File: src/rtl/priority_codec_pkg.sv
// Shared constants, FSM state type and code-classification helper for the
// priority-code receive path.
package priority_codec_pkg;

    localparam logic [7:0] NONE_CODE = 8'hF0;
    localparam int         IDX_W     = 4;
    localparam int         VEC_W     = 16;

    typedef enum logic {
        HOLD   = 1'b0,
        SETTLE = 1'b1
    } state_t;

    // A valid index has an all-zero upper nibble (8'h00..8'h0F).
    function automatic logic is_valid_idx(input logic [7:0] code);
        return (code[7:IDX_W] == 4'h0);
    endfunction

endpackage

File: src/rtl/code_debounce.sv
// Synchronises the incoming priority code and qualifies it: a code must be
// seen STABLE_CYCLES consecutive times before a one-cycle accept strobe.
module code_debounce
    import priority_codec_pkg::*;
#(
    parameter int STABLE_CYCLES = 4
) (
    input  logic       clk,
    input  logic       rst_n,
    input  logic [7:0] code_in,
    output logic       accept,
    output logic [7:0] code
);

    localparam logic [7:0] CNT_LAST = 8'(STABLE_CYCLES - 1);

    logic [7:0] sync1_r;
    logic [7:0] sync2_r;
    logic [7:0] cand_r;
    logic [7:0] cnt_r;
    state_t     state_r;

    logic [7:0] cand_s;
    logic [7:0] cnt_s;
    state_t     state_s;

    // Two-flop synchroniser for the off-chip code bus.
    always_ff @(posedge clk or negedge rst_n) begin
        if (!rst_n) begin
            sync1_r <= NONE_CODE;
            sync2_r <= NONE_CODE;
        end else begin
            sync1_r <= code_in;
            sync2_r <= sync1_r;
        end
    end

    // State register with candidate and stability counter.
    always_ff @(posedge clk or negedge rst_n) begin
        if (!rst_n) begin
            state_r <= HOLD;
            cand_r  <= NONE_CODE;
            cnt_r   <= 8'd0;
        end else begin
            state_r <= state_s;
            cand_r  <= cand_s;
            cnt_r   <= cnt_s;
        end
    end

    // Next-state logic: any change restarts qualification, whatever the state.
    always_comb begin
        state_s = state_r;
        cand_s  = cand_r;
        cnt_s   = cnt_r;
        if (sync2_r != cand_r) begin
            cand_s  = sync2_r;
            cnt_s   = 8'd0;
            state_s = SETTLE;
        end else begin
            case (state_r)
                SETTLE: begin
                    if (cnt_r == CNT_LAST) begin
                        state_s = HOLD;
                    end else begin
                        cnt_s = cnt_r + 8'd1;
                    end
                end
                HOLD:    state_s = HOLD;
                default: state_s = HOLD;
            endcase
        end
    end

    // Output logic: strobe on the edge that completes qualification.
    always_comb begin
        code = cand_r;
        if ((state_r == SETTLE) && (sync2_r == cand_r) && (cnt_r == CNT_LAST)) begin
            accept = 1'b1;
        end else begin
            accept = 1'b0;
        end
    end

endmodule

File: src/rtl/tt_um_priority_decoder.sv
// Priority-code receiver: regenerates a registered 16-bit one-hot vector from
// the qualified code. Define PULSE_MODE_EN for fixed-length pulses instead of levels.
module tt_um_priority_decoder
    import priority_codec_pkg::*;
#(
    parameter int STABLE_CYCLES = 4,
    parameter int PULSE_LEN     = 8
) (
    input  logic       clk,
    input  logic       rst_n,
    input  logic       ena,
    input  logic [7:0] ui_in,
    input  logic [7:0] uio_in,
    output logic [7:0] uo_out,
    output logic [7:0] uio_out,
    output logic [7:0] uio_oe
);

    logic             accept_s;
    logic [7:0]       code_s;
    logic [VEC_W-1:0] onehot_r;
    logic             unused_s;

    code_debounce #(
        .STABLE_CYCLES(STABLE_CYCLES)
    ) u_debounce (
        .clk    (clk),
        .rst_n  (rst_n),
        .code_in(ui_in),
        .accept (accept_s),
        .code   (code_s)
    );

`ifdef PULSE_MODE_EN
    logic [7:0] timer_r;

    // One-hot pulse register: each valid accept (re)starts a PULSE_LEN pulse.
    always_ff @(posedge clk or negedge rst_n) begin
        if (!rst_n) begin
            onehot_r <= 16'h0000;
            timer_r  <= 8'd0;
        end else if (accept_s && is_valid_idx(code_s)) begin
            onehot_r <= 16'h0001 << code_s[IDX_W-1:0];
            timer_r  <= 8'(PULSE_LEN);
        end else if (accept_s && (code_s == NONE_CODE)) begin
            onehot_r <= 16'h0000;
            timer_r  <= 8'd0;
        end else if (timer_r == 8'd1) begin
            onehot_r <= 16'h0000;
            timer_r  <= 8'd0;
        end else if (timer_r != 8'd0) begin
            timer_r  <= timer_r - 8'd1;
        end else begin
            onehot_r <= onehot_r;
        end
    end
`else
    // One-hot level register: invalid codes leave the last vector in place.
    always_ff @(posedge clk or negedge rst_n) begin
        if (!rst_n) begin
            onehot_r <= 16'h0000;
        end else if (accept_s && is_valid_idx(code_s)) begin
            onehot_r <= 16'h0001 << code_s[IDX_W-1:0];
        end else if (accept_s && (code_s == NONE_CODE)) begin
            onehot_r <= 16'h0000;
        end else begin
            onehot_r <= onehot_r;
        end
    end
`endif

    assign uo_out   = onehot_r[15:8];
    assign uio_out  = onehot_r[7:0];
    assign uio_oe   = 8'hFF;
    assign unused_s = &{1'b0, ena, uio_in};

endmodule

File: config.mk
export PLATFORM = asap7
export DESIGN_NAME = tt_um_priority_decoder
export DESIGN_NICKNAME = d
export VERILOG_FILES = /design/src/rtl/priority_codec_pkg.sv /design/src/rtl/code_debounce.sv /design/src/rtl/tt_um_priority_decoder.sv
export SDC_FILE = /design/constraint.sdc
export NUM_CORES = 1
export LEC_CHECK = 0
export BUFFER_PORTS_ARGS = -buffer_cell BUFx2_ASAP7_75t_R
export CAP_MARGIN = 5
export CORE_MARGIN = 1.2
export CORE_UTILIZATION = 35
export CORNER = TC
export DETAILED_ROUTE_END_ITERATION = 7
export HOLD_SLACK_MARGIN = 12.0
export PLACE_DENSITY = 0.59
export SKIP_CTS_REPAIR_TIMING = 1
export SLEW_MARGIN = 0
export SYNTH_ARGS = -nofsm -noshare
export SYNTH_HDL_FRONTEND = slang
export SYNTH_SLANG_ARGS = --single-unit
File: constraint.sdc
# times in ps, capacitances in fF
create_clock -name clk -period 250 [get_ports clk]
set_input_delay 50 -clock clk [delete_from_list [all_inputs] [get_ports clk]]
set_output_delay 50 -clock clk [all_outputs]
set_load 2 [all_outputs]
; After elaboration in Yosys (flattened, before gate mapping)
; Index checks and enable logic that the tools add are counted.
[totals]
latch_bits = 0
n_memories = 0
output_inout_bits = 24
romBits = 0
inputBits = 19
reg_bits = 49
ram_bits = 0
elab_cells = 31
[op_classes]
reduce_logical = 8
muxes = 9
eq_ne = 5
order_cmp = 0
mul = 0
add_sub_neg = 1
div_mod_pow = 0
bitwise_logic = 1
n_shift = 1
[ops]
columns = cell, count
row1 = $mux W16, 2
row2 = $mux W8, 3
row3 = $shl A1 B4 Y16 const A, 1
row4 = $add A8 B1 Y8 const B, 1
row5 = $eq A8 B2 Y1 const B, 1
row6 = $eq A8 B8 Y1, 1
row7 = $eq A8 B8 Y1 const B, 1
row8 = $ne A8 B8 Y1, 1
row9 = $logic_and A1 B1 Y1, 4
row10 = $logic_not A4 Y1, 1
row11 = $reduce_bool A2 Y1, 2
row12 = $mux W1, 3
row13 = $ne A2 B1 Y1 const B, 1
row14 = $pmux W1 S2, 1
row15 = $reduce_and A2 Y1, 1
row16 = $not A1 Y1, 1

; Longest topological paths before layout
[logic_depth]
word_depth = 7
depth_mapped = 6
ltp_nobuf = 4

; Hierarchy
; From an unflattened synthesis, not the netlist that was laid out.
[unflattened]
hier_cells = 191
hier_area_um2 = 31.945
[modules_own_cells]
columns = mod, area_per_inst_um2, seq_area_each_um2, cells_per_inst, instances
row1 = code_debounce, 19.989, 12.510, 110, 1
row2 = tt_um_priority_decoder, 11.956, 6.065, 81, 1

; Worst setup path before layout
; No wires, ideal clock.
[synth_path]
path_kind = register -> register
start = register u_debounce.cnt_r[0]
end = register u_debounce.cnt_r[7]
stages_incl_launch_ff = 6
required_ps = 231.2
n_path_buf = 1
slack_ps = -11.7
arrival_time_ps = 242.9
setup_ps = 18.8
period_less_slack_ps = 261.7
path_cell_list = DFFASRHQNx1 BUFx2 OR5x1 OR4x1 XOR2x2 AND2x2
[synth_between]
elab_chain_len = 4
word_cells_on_any_way = 7
classes_between = add/sub: 1 / eq/ne: 2 / mux: 3 / reduce/logical: 1
[synth_rtl]
columns = element, line_no
row1 = start: declaration, code_debounce.sv:20  ; logic [7:0] cnt_r;
row2 = start signal: assignment, code_debounce.sv:47  ; cnt_r <= cnt_s;
row3 = $add A8 B1 Y8, code_debounce.sv:66  ; cnt_s = cnt_r + 8'd1;
row4 = $mux W8, code_debounce.sv:63  ; if (cnt_r == CNT_LAST) begin
row5 = $mux W8, code_debounce.sv:61  ; case (state_r)
row6 = $mux W8, code_debounce.sv:56  ; if (sync2_r != cand_r) begin
; Parallel ways exist; a longest one is shown, timed or not. The select of a mux whose other input is x is not followed.
; A chain may end at the register's enable or synchronous reset.

; Worst setup path in the final report
[layout_path]
start = register u_debounce.cand_r[7], in the netlist u_debounce.code[7]
end = register onehot_r[4]
[layout_between]
elab_chain_len = 6
word_cells_on_any_way = 10
classes_between = eq/ne: 2 / mux: 2 / reduce/logical: 6
[layout_rtl]
columns = element, line_no
row1 = start: declaration, code_debounce.sv:19  ; logic [7:0] cand_r;
row2 = start signal: assignment, code_debounce.sv:46  ; cand_r <= cand_s;
row3 = $eq A8 B8 Y1, code_debounce.sv:78  ; if ((state_r == SETTLE) && (sync2_r == cand_r) && (cnt_r == CNT_LAST)) begin
row4 = $logic_and A1 B1 Y1 (2 in a row), code_debounce.sv:78
row5 = $mux W1, code_debounce.sv:78
row6 = "$logic_and A1 B1 Y1, on equally long branches", "tt_um_priority_decoder.sv:62, tt_um_priority_decoder.sv:64"
row7 = $mux W16 or $reduce_bool A2 Y1 (tied branches), --
row8 = end signal: assignment, tt_um_priority_decoder.sv:63  ; onehot_r <= 16'h0001 << code_s[IDX_W-1:0];
row9 = end signal: assignment, tt_um_priority_decoder.sv:67  ; onehot_r <= onehot_r;
row10 = end: declaration, tt_um_priority_decoder.sv:21  ; logic [VEC_W-1:0] onehot_r;
; Parallel ways exist; a longest one is shown, timed or not.

==> flow_metrics.env <==
export IMPL_required_ps=291
export IMPL_hpwlAfterDp_um=382
export IMPL_yosys_area_top_type="DFFASRHQNx1"
export IMPL_grt_pass1_wl_um=818
export IMPL_overflow=0
export IMPL_rsz0062_at_grt="yes"
export IMPL_syn_to_final_growth_pct=31.0
export IMPL_maxCapViolCount=0
export IMPL_timing_hold_ws_ps=17.7
export IMPL_die_h_um=11.9
export IMPL_wl_m2_um=191
export IMPL_synth_seq_area_share_pct=59.0
export IMPL_clk_latency_ps=57
export IMPL_reg2reg_to="onehot_r[4]"
export IMPL_ctsHtreeMaxLevel=2
export IMPL_layout_common_cells="TIEHIx1, DFFASRHQNx1, BUFx2, INVx1, BUFx3"
export IMPL_cp_arrival_ps=300
export IMPL_ys_ff_latch=49
export IMPL_drcViolationCount=0
export IMPL_post_synth_num_cell_types=26
export IMPL_dr_total_vias=1906
export IMPL_mostFrequentLayoutCell="TIEHIx1"
export IMPL_core_um2=86.3
export IMPL_start_util_pct=36.5
export IMPL_skew_ps=6.21
export IMPL_cts_root_buffer="BUFx2"
export IMPL_ff2ff_path_depth=4
export IMPL_place_ws_ps=-9.26
export IMPL_p_per_area_mw_per_mm2=8040
export IMPL_fillers=441
export IMPL_detailedRoute_firstPassIterationCount=3
export IMPL_vdd_drop_max_mv=3.79
export IMPL_via_per_inst=5.19
export IMPL_fin_ws_ps=-9.25
export IMPL_io_buffers=25
export IMPL_wl_um=501
export IMPL_n_antenna_cell=0
export IMPL_path_class="flip-flop to flip-flop"
export IMPL_synth_area_top_cells="DFFASRHQNx1, INVx1, AO22x2"
export IMPL_end_kind="flip-flop"
export IMPL_max_stage_delay_ps=83
export IMPL_ios=43
export IMPL_die_area_um2=141
export IMPL_setup_viol=22
export IMPL_gp_congestion=0.536
export IMPL_reg2reg_from="u_debounce.code[7]"
export IMPL_path_cells="XNOR2x2 > AND4x2 > AND5x2 > AO22x1"
export IMPL_p_leak_uw=0.0275
export IMPL_slew_viol_final=0
export IMPL_cp_max_fo=5
export IMPL_fp_row_count=34
export IMPL_ys_warn_count=1
export IMPL_grt_pass1_vias=1858
export IMPL_final_util_pct=47.9
export IMPL_period_share_pct=104
export IMPL_synth_area_per_cell_um2=0.169
export IMPL_multi_input_area_um2=10.8
export IMPL_layout_drive_gt1_share_pct=38.1
export IMPL_syn_inst=186
export IMPL_clk_pin_slew_ps=45
export IMPL_power_uw=332
export IMPL_synth_top_area_share_pct=59.0
export IMPL_worstMarginPinSlew_ps=57.8
export IMPL_synth_area_um2=31.5
export IMPL_status="complete, but fails checks"
export IMPL_maxUsedRoutingLayer="M5"
export IMPL_nNetsFinal=317
export IMPL_cts_tree="done"
export IMPL_fmax_mhz=3860
export IMPL_wl_m4_um=35
export IMPL_r2r_slack_ps=-9
export IMPL_wl_m3_um=250
export IMPL_placed_cell_area_um2=38.3
export IMPL_die_x_um=11.9
export IMPL_first_iter_violations=26
export IMPL_hold_viol_final=0
export IMPL_hold_path_class="input pin to async pin"
export IMPL_postRouteAntennaNets=0
export IMPL_clock_sinks=49
export IMPL_wire_per_inst_um=1.37
export IMPL_violations="setup timing"
export IMPL_max_slew_margin_rel_pct=82.0
export IMPL_numCtsBuffers=5
export IMPL_period_needed_ps=259
export IMPL_worst_setup_path_start_kind="flip-flop"
export IMPL_final_cell_area_um2=41.3
export IMPL_grt_max_degree=22
export IMPL_ctsLongestPathBuffers=2
export IMPL_ff_latch_area_um2=18.6
export IMPL_grt_total_usage_pct=4.53
export IMPL_cpMaxStageDelayCell="DFFASRHQNx1"
-- where the power goes --
group,internal [uW],switching [uW],total [uW]
Combinational,20.0,21.5,41.5
Clock,53.2,73.8,127
Sequential,158,5.52,163
-- critical path: cells and delay by family, from the launching register on --
kind,cells,cell delay [ps]
flops,1,83
simple gates,2,96
compound gates,1,26
xor+xnor,1,37
-- worst max-delay path by stage --
stage	cells past startpoint	from	slack, ps	to
6_report	4	u_debounce.code[7]	-9	onehot_r[4]
2_1_floorplan	5	u_debounce.code[5]	-7	onehot_r[13]
5_1_grt	5	u_debounce.code[5]	-15	onehot_r[1]
3_3_place_gp	4	u_debounce.code[7]	-7	onehot_r[15]
4_1_cts	4	u_debounce.code[6]	-16	onehot_r[15]
3_5_place_dp	4	u_debounce.code[6]	-9	onehot_r[15]
-- layer usage --
layer	vias to the layer above	global-route usage (%)
M5	0	1.60
M3	69	9.42
M7	-	0
M1	758	-
M2	1059	9.10
M4	20	2.01
M6	0	0
-- state kept, by name, indices dropped and copies added, names as in the netlist --
signal / cells
onehot_r: 16
u_debounce.cnt_r: 8
u_debounce.state_r: 1
u_debounce.code: 8
u_debounce.sync1_r: 8
u_debounce.sync2_r: 8
-- cell families after synthesis --
group                     count (synthesis)  share of synthesized area, %
other                                     1                         0.139
and+or+nand+nor                          45                          13.9
AOI/OAI and AO/OA                        22                          9.21
xor gates and xnor gates                 17                          8.65
buffers and inverters                    52                          9.12
DFF                                      49                          59.0
-- synthesized netlist by cell type (all sizes together) --
| cell type | n |
|---|---|
| AO21 | 2 |
| NOR3 | 1 |
| XOR2 | 9 |
| TIEHI | 1 |
| OAI21 | 1 |
| AND2 | 6 |
| OR2 | 1 |
| NOR2 | 5 |
| OR3 | 1 |
| OR4 | 6 |
| INV | 39 |
| NAND3 | 1 |
| AND4 | 5 |
| BUF | 13 |
| NAND2 | 9 |
| OA21 | 1 |
| AND5 | 4 |
| OR5 | 1 |
| XNOR2 | 8 |
| AO22 | 16 |
| DFFASRHQN | 49 |
| OA33 | 1 |
| OA211 | 1 |
| AND3 | 5 |
-- stage by stage --
| step | instances | TNS (ps) |
|---|---|---|
| after global routing | 367 | -292 |
| after detailed placement | 340 | -72.8 |
| after floorplan | 242 | -73.8 |
| final | 367 | -146 |
| after global placement | 340 | -34.2 |
| after CTS | 348 | -217 |
-- layout make-up --
cell class | count | share of cell area (%)
Clock inverter | 1 | 0.247
Timing Repair Buffer | 62 | 11.9
Clock buffer | 7 | 1.80
Tie cell | 57 | 6.04
Sequential cell | 49 | 45.0
Tap cell | 68 | 4.80
Multi-Input combinational cell | 84 | 26.1
Inverter | 39 | 4.13
Note: power is estimated with default switching activity, not from simulation.
